## src/rtl/csa_mp_seq.sv

```systemverilog
// Multi-precision add/subtract sequencer: one limb per accepted input, carry chained in a register.
// Latency 1 cycle input->output; in_ready drops while the single output register is held by out_ready=0.

module csa #(
    parameter int dataWidth = 32,
    parameter int nStage    = 4
) (
    input  logic [dataWidth-1:0] a,
    input  logic [dataWidth-1:0] b,
    input  logic                 ci,
    output logic [dataWidth-1:0] s,
    output logic                 co
);
    localparam int SW = dataWidth / nStage;

    logic [nStage:0] c;
    assign c[0] = ci;

    // Each stage precomputes both carry-in outcomes; the incoming carry only drives a mux.
    for (genvar g = 0; g < nStage; g++) begin : g_stage
        logic [SW:0] sum0;
        logic [SW:0] sum1;
        assign sum0 = {1'b0, a[g*SW +: SW]} + {1'b0, b[g*SW +: SW]};
        assign sum1 = {1'b0, a[g*SW +: SW]} + {1'b0, b[g*SW +: SW]} + {{SW{1'b0}}, 1'b1};
        assign s[g*SW +: SW] = c[g] ? sum1[SW-1:0] : sum0[SW-1:0];
        assign c[g+1]        = c[g] ? sum1[SW]     : sum0[SW];
    end

    assign co = c[nStage];
endmodule

module csa_mp_seq #(
    parameter int  dataWidth = 32,
    parameter int  nStage    = 4,
    parameter int  maxLimbs  = 8,
    localparam int nlW       = $clog2(maxLimbs + 1)
) (
    input  logic                 clk,
    input  logic                 rst_n,
    input  logic                 cmd_valid,
    output logic                 cmd_ready,
    input  logic                 cmd_sub,
    input  logic [nlW-1:0]       cmd_nlimbs,
    input  logic                 in_valid,
    output logic                 in_ready,
    input  logic [dataWidth-1:0] in_a,
    input  logic [dataWidth-1:0] in_b,
    output logic                 out_valid,
    input  logic                 out_ready,
    output logic [dataWidth-1:0] out_s,
    output logic                 out_last,
    output logic                 out_co,
    output logic                 out_ovf,
    output logic                 busy
);
    typedef enum logic [1:0] {IDLE, RUN, DRAIN} state_t;

    localparam logic [nlW-1:0] MAXL = nlW'(maxLimbs);
    localparam logic [nlW-1:0] ONE  = nlW'(1);

    state_t               state_q, state_d;
    logic                 sub_q, sub_d;
    logic                 carry_q, carry_d;
    logic [nlW-1:0]       rem_q, rem_d;
    logic [dataWidth-1:0] out_s_q, out_s_d;
    logic                 out_valid_q, out_valid_d;
    logic                 out_last_q, out_last_d;
    logic                 out_co_q, out_co_d;
    logic                 out_ovf_q, out_ovf_d;

    logic [dataWidth-1:0] b_eff;
    logic [dataWidth-1:0] csa_s;
    logic                 csa_co;
    logic [nlW-1:0]       nl_clamped;
    logic                 cmd_hs, in_hs, out_hs, is_last;

    assign b_eff = in_b ^ {dataWidth{sub_q}};

    csa #(.dataWidth(dataWidth), .nStage(nStage)) u_csa (
        .a  (in_a),
        .b  (b_eff),
        .ci (carry_q),
        .s  (csa_s),
        .co (csa_co)
    );

    assign cmd_ready = (state_q == IDLE);
    assign in_ready  = (state_q == RUN) && (!out_valid_q || out_ready);
    assign busy      = (state_q != IDLE);
    assign cmd_hs    = cmd_valid && cmd_ready;
    assign in_hs     = in_valid && in_ready;
    assign out_hs    = out_valid_q && out_ready;
    assign is_last   = (rem_q == ONE);

    always_comb begin
        nl_clamped = cmd_nlimbs;
        if (cmd_nlimbs == '0) begin
            nl_clamped = ONE;
        end else if (cmd_nlimbs > MAXL) begin
            nl_clamped = MAXL;
        end
    end

    always_comb begin
        state_d     = state_q;
        sub_d       = sub_q;
        carry_d     = carry_q;
        rem_d       = rem_q;
        out_s_d     = out_s_q;
        out_valid_d = out_valid_q;
        out_last_d  = out_last_q;
        out_co_d    = out_co_q;
        out_ovf_d   = out_ovf_q;

        case (state_q)
            IDLE: begin
                if (cmd_hs) begin
                    state_d = RUN;
                    sub_d   = cmd_sub;
                    carry_d = cmd_sub;
                    rem_d   = nl_clamped;
                end
            end
            RUN: begin
                if (in_hs && is_last) begin
                    state_d = DRAIN;
                end
            end
            DRAIN: begin
                if (out_hs) begin
                    state_d = IDLE;
                end
            end
            default: state_d = IDLE;
        endcase

        if (out_hs) begin
            out_valid_d = 1'b0;
        end
        // A new limb in the same cycle as consumption keeps out_valid high (back-to-back).
        if (in_hs) begin
            out_s_d     = csa_s;
            carry_d     = csa_co;
            out_valid_d = 1'b1;
            rem_d       = rem_q - ONE;
            out_last_d  = is_last;
            out_co_d    = is_last && csa_co;
            out_ovf_d   = is_last && (in_a[dataWidth-1] == b_eff[dataWidth-1])
                                  && (csa_s[dataWidth-1] != in_a[dataWidth-1]);
        end
    end

    always_ff @(posedge clk or negedge rst_n) begin
        if (!rst_n) begin
            state_q     <= IDLE;
            sub_q       <= 1'b0;
            carry_q     <= 1'b0;
            rem_q       <= '0;
            out_s_q     <= '0;
            out_valid_q <= 1'b0;
            out_last_q  <= 1'b0;
            out_co_q    <= 1'b0;
            out_ovf_q   <= 1'b0;
        end else begin
            state_q     <= state_d;
            sub_q       <= sub_d;
            carry_q     <= carry_d;
            rem_q       <= rem_d;
            out_s_q     <= out_s_d;
            out_valid_q <= out_valid_d;
            out_last_q  <= out_last_d;
            out_co_q    <= out_co_d;
            out_ovf_q   <= out_ovf_d;
        end
    end

    assign out_valid = out_valid_q;
    assign out_s     = out_s_q;
    assign out_last  = out_last_q;
    assign out_co    = out_co_q;
    assign out_ovf   = out_ovf_q;
endmodule

```

## config.mk

```make
export PLATFORM = ihp-sg13g2
export DESIGN_NAME = csa_mp_seq
export DESIGN_NICKNAME = d
export VERILOG_FILES = /design/src/rtl/csa_mp_seq.sv
export SDC_FILE = /design/constraint.sdc
export NUM_CORES = 1
export LEC_CHECK = 0
export ABC_AREA = 1
export BUFFER_PORTS_ARGS = -buffer_cell sg13g2_buf_2
export CORE_ASPECT_RATIO = 1.5
export CORE_MARGIN = 20
export CORE_UTILIZATION = 48
export CTS_BUF_LIST = sg13g2_buf_16
export DETAILED_ROUTE_END_ITERATION = 8
export PLACE_DENSITY_LB_ADDON = 0.1
export SLEW_MARGIN = 20
export SYNTH_ARGS = -nofsm -noshare
export SYNTH_HDL_FRONTEND = slang
export SYNTH_HIERARCHICAL = 1
export SYNTH_SLANG_ARGS = --single-unit
```

## constraint.sdc

```tcl
create_clock -name clk -period 5.23 [get_ports clk]
set_clock_uncertainty 0.15 [all_clocks]
set_input_delay 0.2615 -clock clk [delete_from_list [all_inputs] [get_ports clk]]
set_output_delay 0.2615 -clock clk [all_outputs]
set_load 0.005 [all_outputs]
```

==> Word-level counts from Yosys, hierarchy flattened <==
Cells that the tools add are included.
{ "word_totals": {"reg_bits": 44, "out_inout_bits": 39, "word_cells": 69} }
{ "op_classes": {"add_sub_neg": 9, "order_cmp": 1, "n_eq_ne": 8, "muxes": 22, "bitwise_logic": 1, "n_reduce_logical": 19} }
{ "ops": {"columns": ["cell", "n"], "rows": [
  ["8-bit by 8-bit adder with 9-bit output", 4],
  ["9-bit by 1-bit adder with 9-bit output (second input constant)", 4],
  ["8-bit 2-to-1 mux", 4],
  ["32-bit XOR", 1],
  ["4-bit 2-to-1 mux", 5],
  ["1-bit 2-to-1 mux", 9],
  ["1-bit logical AND", 8],
  ["2-bit nonzero test", 4],
  ["2-bit 2-to-1 mux", 3],
  ["2-bit case mux with 3 select lines", 1],
  ["4-bit by 1-bit equality test with 1-bit output (second input constant)", 1],
  ["4-bit > comparator (second input constant)", 1],
  ["4-bit logical NOT", 1],
  ["2-bit by 1-bit != test with 1-bit output (second input constant)", 2],
  ["2-bit AND reduction", 2],
  ["4-bit by 1-bit subtractor with 4-bit output (second input constant)", 1],
  ["3-bit AND reduction", 1],
  ["2-bit by 1-bit equality test with 1-bit output (second input constant)", 1],
  ["2-bit equality test (second input constant)", 1],
  ["2-bit logical NOT", 1],
  ["2-bit != test (second input constant)", 1],
  ["1-bit equality test", 1],
  ["1-bit logical NOT", 1],
  ["1-bit logical OR", 1],
  ["1-bit != test", 1]
]} }

==> Depth between registers and ports, before layout <==
Gate-level depths: netlist of run 1.
{ "logic_depth": {"word_depth": 9, "depth_mapped": 38} }

==> Cells and area by module <==
The synthesis of run 1 kept the hierarchy.
{ "modules_own_cells": {"columns": ["module", "instances", "cells_per_inst", "area_each_um2", "seq_area_each_um2"], "rows": [
  ["csa_mp_seq", 1, 196, 3957.2, 2155.5],
  ["csa", 1, 219, 2360.5, 0.0]
]} }

==> Worst setup path before layout of run 1 <==
OpenSTA, ideal clock, no wires.
{ "synth_timing": {"kind": "reg2reg", "from": "register sub_q", "to": "register out_ovf_q (netlist: out_ovf)", "setup_time_ns": 0.116, "arrival_time_ns": 3.404, "t_required_ns": 4.964, "path_slack_ns": 1.559, "path_stages_with_launch": 33, "path_buffers": 2, "period_less_slack_ns": 3.671, "path_cell_list": "dfrbpq_1 > buf_2 > buf_2 > xor2_1 > nand2_2 > nand2_1 > nand3_1 > nand2_2 > xor2_1 > nor2b_2 > nand2_2 > nand2b_2 > nor2_2 > nand2_2 > nand2_2 > nand4_1 > nor3_2 > nand4_1 > nand2_2 > nand4_1 > nor3_2 > nand4_1 > nand2_2 > nand4_1 > nor3_2 > nand3_1 > nand2_1 > nand2_1 > inv_1 > nand3_1 > nand2_1 > nand2_1 > nand2_1"} }
{ "synth_between": {"elab_chain_cells": 9, "word_cells_on_any_way": 17, "classes_between": "add/sub (8); eq/ne (2); mux (4); bitwise (1); reduce/logical (2)"} }
{ "synth_rtl": {"columns": ["item", "line_no", "rtl"], "rows": [
  ["from (decl)", "62", "logic sub_q, sub_d;"],
  ["from (signal assigned)", "166", "sub_q <= sub_d;"],
  ["32-bit XOR *", "77", "assign b_eff = in_b ^ {dataWidth{sub_q}};"],
  ["net b_eff[0]", "71", "logic [dataWidth-1:0] b_eff;"],
  ["8-bit by 8-bit adder with 9-bit output *", "23, 24", null],
  ["9-bit by 1-bit adder with 9-bit output", "24", "assign sum1 = {1'b0, a[g*SW +: SW]} + {1'b0, b[g*SW +: SW]} + {{SW{1'b0}}, 1'b1};"],
  ["1-bit 2-to-1 mux * (3 in a row)", "26", "assign c[g+1] = c[g] ? sum1[SW] : sum0[SW];"],
  ["8-bit 2-to-1 mux *", "25", "assign s[g*SW +: SW] = c[g] ? sum1[SW-1:0] : sum0[SW-1:0];"],
  ["net csa_s[31]", "72", "logic [dataWidth-1:0] csa_s;"],
  ["1-bit != test *", "149", "&& (csa_s[dataWidth-1] != in_a[dataWidth-1]);"],
  ["1-bit logical AND *", "149", null],
  ["to (signal assigned)", "173", "out_ovf_q <= out_ovf_d;"],
  ["to (decl)", "69", "logic out_ovf_q, out_ovf_d;"]
]} }
Mark *: on every way through the listed nets, which the timed path passes. The rest lies on a longest branch.
A chain may end at the register's enable or synchronous reset.

==> Final worst setup path of run 1 <==
Same ends and word-level chain as after synthesis.

==> results of run 1 <==
## flip-flops by register name, indices dropped and copies added (netlist names)
| register | cells |
|---|---|
| out_co | 1 |
| out_last | 1 |
| carry_q | 1 |
| out_ovf | 1 |
| sub_q | 1 |
| rem_q | 4 |
| out_s | 32 |
| state_q | 2 |
| out_valid | 1 |
## placed cells by master, fill, tap and decap left out
cell,count
dfrbpq_1,44
nand2_2,10
inv_2,1
a21oi_1,12
xnor2_1,18
xor2_1,93
nand2b_2,1
mux2_1,31
or2_1,2
nor3_2,3
a21oi_2,1
o21ai_1,11
buf_16,9
nand2_1,74
inv_1,32
buf_1,15
buf_2,113
nand3_1,13
a21o_1,11
nand2b_1,3
nand4_1,8
nor2_2,3
nor2b_1,10
nor2_1,16
nor2b_2,1
and2_1,12
## per-layer routing
metal | routed length [um] | track usage (%) | vias up
Metal2 | 6892 | 18.01 | 1153
Metal1 | - | - | 1617
Metal4 | 140 | 0 | 0
Metal3 | 4939 | 10.26 | 33
Metal5 | 0 | 0 | -
## cell families after synthesis
group / count (synthesis) / synth area share [%]
compound gates: 35 / 5.744
mux: 31 / 8.903
buf+inv: 38 / 4.825
flops: 44 / 34.12
simple gates: 156 / 20.91
xor+xnor: 111 / 25.50
## critical path, delay by kind of cell (launching register included)
family | cells | cell delay, ns
AND/OR/NAND/NOR | 25 | 2.96
XOR/XNOR | 3 | 0.47
buffers and inverters | 2 | 0.27
flip-flops | 1 | 0.31
## per-stage QoR
step	instances	utilization, %	hold slack (ns)	total power [mW]
after floorplan	415	-	0.1213	1.603
after global placement	534	57.66	0.1377	1.840
after detailed placement	534	57.66	0.1353	1.865
after CTS	547	61.05	0.1205	2.231
after global routing	547	61.05	0.1229	2.364
final	547	61.05	0.1317	2.208
## path summary, 6_finish.rpt
path	from	to	slack, ns	cells after the start
max reg2reg	sub_q$_DFFE_PN0P_	out_ovf$_DFFE_PN0P_	0.98	30
max	sub_q$_DFFE_PN0P_	out_ovf$_DFFE_PN0P_	0.98	30
max in group asynchronous	rst_n	out_s[20]$_DFFE_PN0P_	3.79	5
min	rst_n	out_s[6]$_DFFE_PN0P_	0.13	1
min in group clk	out_s[31]$_DFFE_PN0P_	out_s[31]$_DFFE_PN0P_	0.14	2
min reg2reg	out_s[31]$_DFFE_PN0P_	out_s[31]$_DFFE_PN0P_	0.14	2
## cell type report
type / instances / area (um^2)
clock inverters: 4 / 21.77
clock buffers: 9 / 408.2
repair buffers: 128 / 1134
multi-input cells: 333 / 3857
flip-flops and latches: 44 / 2156
fillers: 733 / 4935
inverters: 29 / 159.7
## power by group
group | total, mW | switching (mW) | internal (mW)
registers | 0.757 | 0.0645 | 0.693
clock network | 0.358 | 0.106 | 0.252
logic | 1.09 | 0.538 | 0.554
total | 2.21 | 0.709 | 1.50
==> results.ini, run 1 <==
[synthesis]
synth_most_common_cell = xor2_1
ys.warnings.count = 4
synth_common_cells = 93 x xor2_1, 74 x nand2_1, 44 x dfrbpq_1
yosys.area.top_type = dfrbpq_1
netlist_instances = 415
synth.area.top_cells = dfrbpq_1 34%, xor2_1 21%, mux2_1 8.9%
synthesis.area_per_instance_um2 = 15.22
syn_nets = 489
synth_seq_cells = 44
yosysUniqueCellTypes = 26
synth_ff_type = dfrbpq_1
yosysSeqAreaShare_pct = 34.12
netlist_area_um2 = 6318
yosysTopAreaCellShare_pct = 34.12

[clock_network]
numCtsBuffers = 9
cts_setup_buffers = 0
cts_hold_buf = 0
cts_resized = 0
cts_max_level = 3
clock-root-buffer = buf_16
clk_pin_slew_ns = 0.02
cts_num_sinks = 44
cts_buffer_depth = 2
clk_latency_ns = 0.16
cts_tree = built

[power_and_ir_drop]
p_leak_nw = 348.5
power.density_nw_per_um2 = 285.4
ir_drop_mv = 2.292

[detailed_routing]
via_count = 2803
drcViolationCount = 0
avgRoutedWirePerCell_um = 21.89
via_per_inst = 5.124
first_iter_violations = 108
drt-total-wl_um = 11970
drt-pass1-iter-count = 4
detail-route-antenna-nets = 0

[setup_path]
cp_slowest_stage_delay_ns = 0.31
path_class = register to register
worstSetupStartpointType = register
crit_path_end_kind = register
cp_slowest_cell = dfrbpq_1
cp.required_ns = 5.12
crit_top_cell = nand2_2
cp_max_fo = 8
cp_data_arrival_time_ns = 4.14

[cells_and_area]
syn_to_final_growth_pct = 22.46
finalNetCount = 619
final_area_um2 = 7737
num_antenna_cells = 0
layout-drive-gt1-share_pct = 25.96

[floorplan]
rows = 36
dieHeight_um = 180.5
ioPinCount = 113
taps = 0
die_w_um = 133.7
start_util_pct = 49.86
design.die.area_um2 = 24130
core_area_um2 = 12670

[sta]
setup_viol = 0
hold_violations = 0
fmax_mhz = 235.4
setup_tns_ns = 0
rsz0062_at_grt = false
drv_fanout = 0
drv_slew = 0
max_slew_margin_pct = 87.99
min_period_ns = 4.249
max_slew.worst_pin.slew_ns = 0.3012
setup_ws_ns = 0.9810
timing.final.crit_share_pct = 81.24

[grt]
first_global_vias = 2956
grt_overflow = 0
antenna_found_initial = 0
grt_max_degree = 9
grt_pass1_wl_um = 18610
track_usage_pct = 6.851

[placed_design]
placed_area_um2 = 7307
portBuffers = 112
dp_slack_ns = 0.9605
globalplace.congestion = 0.5443
dp_hpwl_um = 10150

[outcome]
status = complete, no violations

[job]
max_cap_violations = 0

[min_path]
min_path_type = input port to asynchronous set/reset pin

Note: power is estimated with default switching activity, not from simulation.
==> inputs of run 2 (changes only) <==
==> constraint.sdc (replaced) <==
create_clock -name clk -period 3.9 [get_ports clk]
set_clock_uncertainty 0.15 [all_clocks]
set_input_delay 0.195 -clock clk [delete_from_list [all_inputs] [get_ports clk]]
set_output_delay 0.195 -clock clk [all_outputs]
set_load 0.005 [all_outputs]
==> results.ini, run 2 (synthesized netlist as in run 1, its figures left out) <==
[sta]
max_slew.worst_pin.slew_ns = 0.2400
setup_viol = 0
rsz0062_at_grt = true
hold_violations = 0
max_slew_margin_pct = 90.43
fmax_mhz = 268.5
min_period_ns = 3.724
drv_slew = 0
timing.final.crit_share_pct = 95.49
drv_fanout = 0

[power_and_ir_drop]
p_seq_share_pct = 33.6
swShare_pct = 32.23
power.density_nw_per_um2 = 380.8
internal_power_mw = 2.040
p_leak_nw = 347.6
power_frac_comb_pct = 50.5
p_sw_mw = 0.9704
p_clk_share_pct = 15.9
ir_drop_mv = 5.674
total_power_mw = 3.011

[setup_path]
cp_max_fo = 6
crit_path_end_kind = register
path_class = register to register
path_delay_family = simple AND/OR/NAND/NOR gates
cp_slowest_stage_delay_ns = 0.22
worstSetupStartpointType = register
crit_top_cell = nand2_2
cp.required_ns = 3.79
cp_data_arrival_time_ns = 3.62
cp_slowest_cell = dfrbpq_2
cp_num_buf_inv = 3

[detailed_routing]
avgRoutedWirePerCell_um = 21.60
drt-pass1-iter-count = 4
detail-route-antenna-nets = 0
drcViolationCount = 0
via_per_inst = 5.058
via_count = 2863
drt-total-wl_um = 12230
first_iter_violations = 96

[cells_and_area]
final_cell_mix = 113 x buf_2, 93 x xor2_1, 70 x nand2_1
multiInputGateArea_um2 = 3872
final_area_um2 = 7907
largest_register_ffs = 32
utilization_pct = 62.40
syn_to_final_growth_pct = 25.16
num_antenna_cells = 0
layout-drive-gt1-share_pct = 26.50
final_common_cell = buf_2
final_cells = 566
finalNetCount = 638
nFillCells = 683
regArea_um2 = 2157

[grt]
use_metal4_pct = 0
grt_overflow = 0
track_usage_pct = 6.859
antenna_found_initial = 0
grt_pass1_wl_um = 18490
top_usage_layer = Metal2
use_metal3_pct = 10.60
first_global_vias = 3009
use_metal2_pct = 17.61
grt_max_degree = 9

[placed_design]
placed_area_um2 = 7319
place_inst = 536
globalplace.congestion = 0.5429
portBuffers = 112
dp_hpwl_um = 10100

[floorplan]
ioPinCount = 113
rows = 36
start_util_pct = 49.86
dieHeight_um = 180.5
design.die.area_um2 = 24130
die_w_um = 133.7
taps = 0
core_area_um2 = 12670

[clock_network]
clk_pin_slew_ns = 0.02
cts_num_sinks = 44
cts_buffer_depth = 2
numCtsBuffers = 9
cts_max_level = 3
clk_latency_ns = 0.16
clock-root-buffer = buf_16
cts_tree = built

[min_path]
min_path_type = input port to asynchronous set/reset pin

[outcome]
status = complete, no violations

[job]
max_cap_violations = 0

run 2: cell count changes in the layout (fill, tap and decap cells not counted):
cell	delta
buf_1	+17
nand2_1	-4
nand2_2	+4
buf_4	+2
dfrbpq_1	-1
dfrbpq_2	+1
inv_1	-1
inv_2	+1
run 2: repair_timing:
action,4_1_cts,5_1_grt
endpoints found under the hold margin,0,0
resized for setup,0,8
pin swaps,1,13
setup buffers,2,15
setup endpoints to repair,1,7
hold buffers,0,0
run 2: final cells by class:
class | count | share of cell area, %
clock inverters | 4 | 0.2754
flip-flops and latches | 44 | 27.28
repair buffers | 147 | 16.27
inverters | 29 | 2.042
multi-input cells | 333 | 48.97
clock buffers | 9 | 5.163
run 2: worst paths after layout:
path,startpoint,endpoint,slack (ns),cells after the start
setup reg to reg,sub_q$_DFFE_PN0P_,out_ovf$_DFFE_PN0P_,0.18,31
hold reg to reg,out_s[31]$_DFFE_PN0P_,out_s[31]$_DFFE_PN0P_,0.14,2
max in group asynchronous,rst_n,out_s[21]$_DFFE_PN0P_,2.97,3
hold / removal,rst_n,out_s[4]$_DFFE_PN0P_,0.1,1
setup / recovery,sub_q$_DFFE_PN0P_,out_ovf$_DFFE_PN0P_,0.18,31
min in group clk,out_ready,out_valid$_DFFE_PN0P_,0.10,4
run 2: metal layers:
| layer | wire, um | vias to the layer above |
|---|---|---|
| Metal2 | 7068 | 1182 |
| Metal4 | 98 | 0 |
| Metal3 | 5059 | 24 |
| Metal1 | - | 1657 |
| Metal5 | 0 | - |
run 2: through the flow:
step,worst slack (ns),TNS [ns],hold slack (ns)
floorplan,0.2294,0,0.1213
global placement,0.06031,0,0.1365
detailed placement,-0.05020,-0.05020,0.1333
CTS,0.07771,0,0.09019
global route,-0.08012,-0.1474,0.09372
finish,0.1760,0,0.09837
run 2: power by group through the flow:
| stage | Sequential, mW | Clock [mW] | Combinational [mW] |
|---|---|---|---|
| 6_report | 1.01 | 0.480 | 1.52 |
| 5_1_grt | 1.04 | 0.501 | 1.69 |
| 4_1_cts | 1.02 | 0.486 | 1.49 |
| 3_5_place_dp | 1.02 | 0 | 1.48 |
| 3_3_place_gp | 1.02 | 0 | 1.45 |
| 2_1_floorplan | 0.999 | 0 | 1.15 |
==> inputs of run 3 (changes only) <==
--- a/config.mk
+++ b/config.mk
@@ -7,14 +7,15 @@
 export LEC_CHECK = 0
 export ABC_AREA = 1
 export BUFFER_PORTS_ARGS = -buffer_cell sg13g2_buf_2
+export CAP_MARGIN = 20
 export CORE_ASPECT_RATIO = 1.5
 export CORE_MARGIN = 20
 export CORE_UTILIZATION = 48
 export CTS_BUF_LIST = sg13g2_buf_16
 export DETAILED_ROUTE_END_ITERATION = 8
 export PLACE_DENSITY_LB_ADDON = 0.1
+export SKIP_LAST_GASP = 1
 export SLEW_MARGIN = 20
 export SYNTH_ARGS = -nofsm -noshare
 export SYNTH_HDL_FRONTEND = slang
-export SYNTH_HIERARCHICAL = 1
 export SYNTH_SLANG_ARGS = --single-unit
==> results.ini, run 3 <==
[setup_path]
cp_max_fo = 7
cp_num_buf_inv = 5
cp.required_ns = 3.79
path_delay_family = simple AND/OR/NAND/NOR gates
cp_data_arrival_time_ns = 3.51
cp_slowest_stage_delay_ns = 0.24
path_class = register to register
cp_slowest_cell = dfrbpq_2
worstSetupStartpointType = register
crit_path_end_kind = register

[synthesis]
ys.warnings.count = 1
yosys.area.top_type = dfrbpq_1
synth_compound_area_share_pct = 10.82
synth_ff_type = dfrbpq_1
synthMuxAreaShare_pct = 0
synth_most_common_cell = xor2_1
synth_common_cells = 71 x xor2_1, 49 x nand2_1, 44 x dfrbpq_1
yosysTopAreaCellShare_pct = 34.92
synth_seq_cells = 44
yosysUniqueCellTypes = 27
synthesis.area_per_instance_um2 = 14.09
netlist_instances = 438
synthXorXnorAreaFrac_pct = 25.16
synth.area.top_cells = dfrbpq_1 35%, xor2_1 17%, xnor2_1 8.5%
syn_nets = 512
yosys.area_share.simple_pct = 24.28
netlist_area_um2 = 6173
synth_comb_area_leader = XOR/XNOR gates
yosysSeqAreaShare_pct = 34.92

[clock_network]
cts_num_sinks = 44
clk_pin_slew_ns = 0.02
cts_tree = built
cts_max_level = 3
numCtsBuffers = 9
cts_hold_buf = 0
clk_latency_ns = 0.16
clock-root-buffer = buf_16
cts_buffer_depth = 2

[sta]
max_slew.worst_pin.slew_ns = 0.2352
setup_viol = 0
min_period_ns = 3.620
setup_ws_ns = 0.2795
drv_slew = 0
timing.final.crit_share_pct = 92.83
fmax_mhz = 276.2
hold_violations = 0
max_slew_margin_pct = 90.62
drv_fanout = 0
holdWs_ns = 0.08947

[detailed_routing]
first_iter_violations = 79
avgRoutedWirePerCell_um = 19.72
via_per_inst = 5.046
metal2Wirelength_um = 6963
dr_wl_metal3_um = 4399
metal4_length_um = 155
detail-route-antenna-nets = 0
drt-total-wl_um = 11520
drcViolationCount = 0
via_count = 2947
drt-pass1-iter-count = 4

[floorplan]
rows = 36
core_area_um2 = 12540
dieHeight_um = 178.9
taps = 0
die_w_um = 132.6
design.die.area_um2 = 23720
start_util_pct = 49.22
ioPinCount = 113

[cells_and_area]
multiInputGateArea_um2 = 3720
num_antenna_cells = 0
largest_register_ffs = 32
final_cell_mix = 115 x buf_2, 71 x xor2_1, 49 x nand2_1
layout-drive-gt1-share_pct = 25.51
final_common_cell = buf_2
nFillCells = 704
syn_to_final_growth_pct = 25.63
final_cells = 584
finalNetCount = 656
regArea_um2 = 2157
utilization_pct = 61.83

[placed_design]
dp_hpwl_um = 9987
place_inst = 560
dp_slack_ns = 0.006334
portBuffers = 112
globalplace.congestion = 0.5274

[grt]
antenna_found_initial = 0
grt_overflow = 0
grt_max_degree = 9
track_usage_pct = 6.931
first_global_vias = 3068
grt_pass1_wl_um = 18450

[min_path]
min_path_type = input port to asynchronous set/reset pin

[power_and_ir_drop]
total_power_mw = 2.918
ir_drop_mv = 3.040
p_leak_nw = 343.5
power.density_nw_per_um2 = 376.2

[job]
max_cap_violations = 0

[outcome]
status = complete, no violations

run 3: repair_timing:
item,CTS,global route
resized for setup,1,1
setup buffers,0,11
endpoints found under the setup margin,1,7
hold endpoints to repair,0,0
cloned,0,0
pin swaps,0,5
run 3: cell families after synthesis:
kind of cell,Yosys count
simple gates,175
flops,44
compound gates,67
xor+xnor,107
buf+inv,45
run 3: metal layers:
layer | up-vias | global-route usage [%] | share of wire [%]
Metal1 | 1724 | - | -
Metal2 | 1192 | 19.30 | 60
Metal3 | 31 | 9.740 | 38
Metal4 | 0 | 0 | 1.3
Metal5 | - | 0 | 0
run 3: metrics by stage:
| stage | cell area (um^2) | setup TNS [ns] |
|---|---|---|
| global placement | 7238 | 0 |
| floorplan | 6173 | 0 |
| global route | 7755 | -0.1713 |
| finish | 7755 | 0 |
| detailed placement | 7238 | 0 |
| CTS | 7669 | 0 |
run 3: worst paths after layout:
kind	from	cells past startpoint	end	slack [ns]
hold reg to reg	out_s[17]$_DFFE_PN0P_	2	out_s[17]$_DFFE_PN0P_	0.15
setup reg to reg	sub_q$_DFFE_PN0P_	30	out_ovf$_DFFE_PN0P_	0.28
hold / removal	rst_n	1	out_valid$_DFFE_PN0P_	0.09
min in group clk	cmd_sub	3	sub_q$_DFFE_PN0P_	0.09
setup / recovery	sub_q$_DFFE_PN0P_	30	out_ovf$_DFFE_PN0P_	0.28
max in group asynchronous	rst_n	4	out_s[13]$_DFFE_PN0P_	2.83
run 3: final cells by class:
type                            count  area share (%)
Sequential cell                    44           27.82
Timing Repair Buffer              144           16.17
Clock buffer                        9           5.264
Clock inverter                      4          0.2808
Multi-Input combinational cell    349           47.96
Inverter                           34           2.504
run 3: report_power, final:
| part | switching, mW | internal (mW) | total, mW |
|---|---|---|---|
| registers | 0.0749 | 0.903 | 0.978 |
| clock network | 0.136 | 0.338 | 0.474 |
| logic | 0.781 | 0.684 | 1.47 |
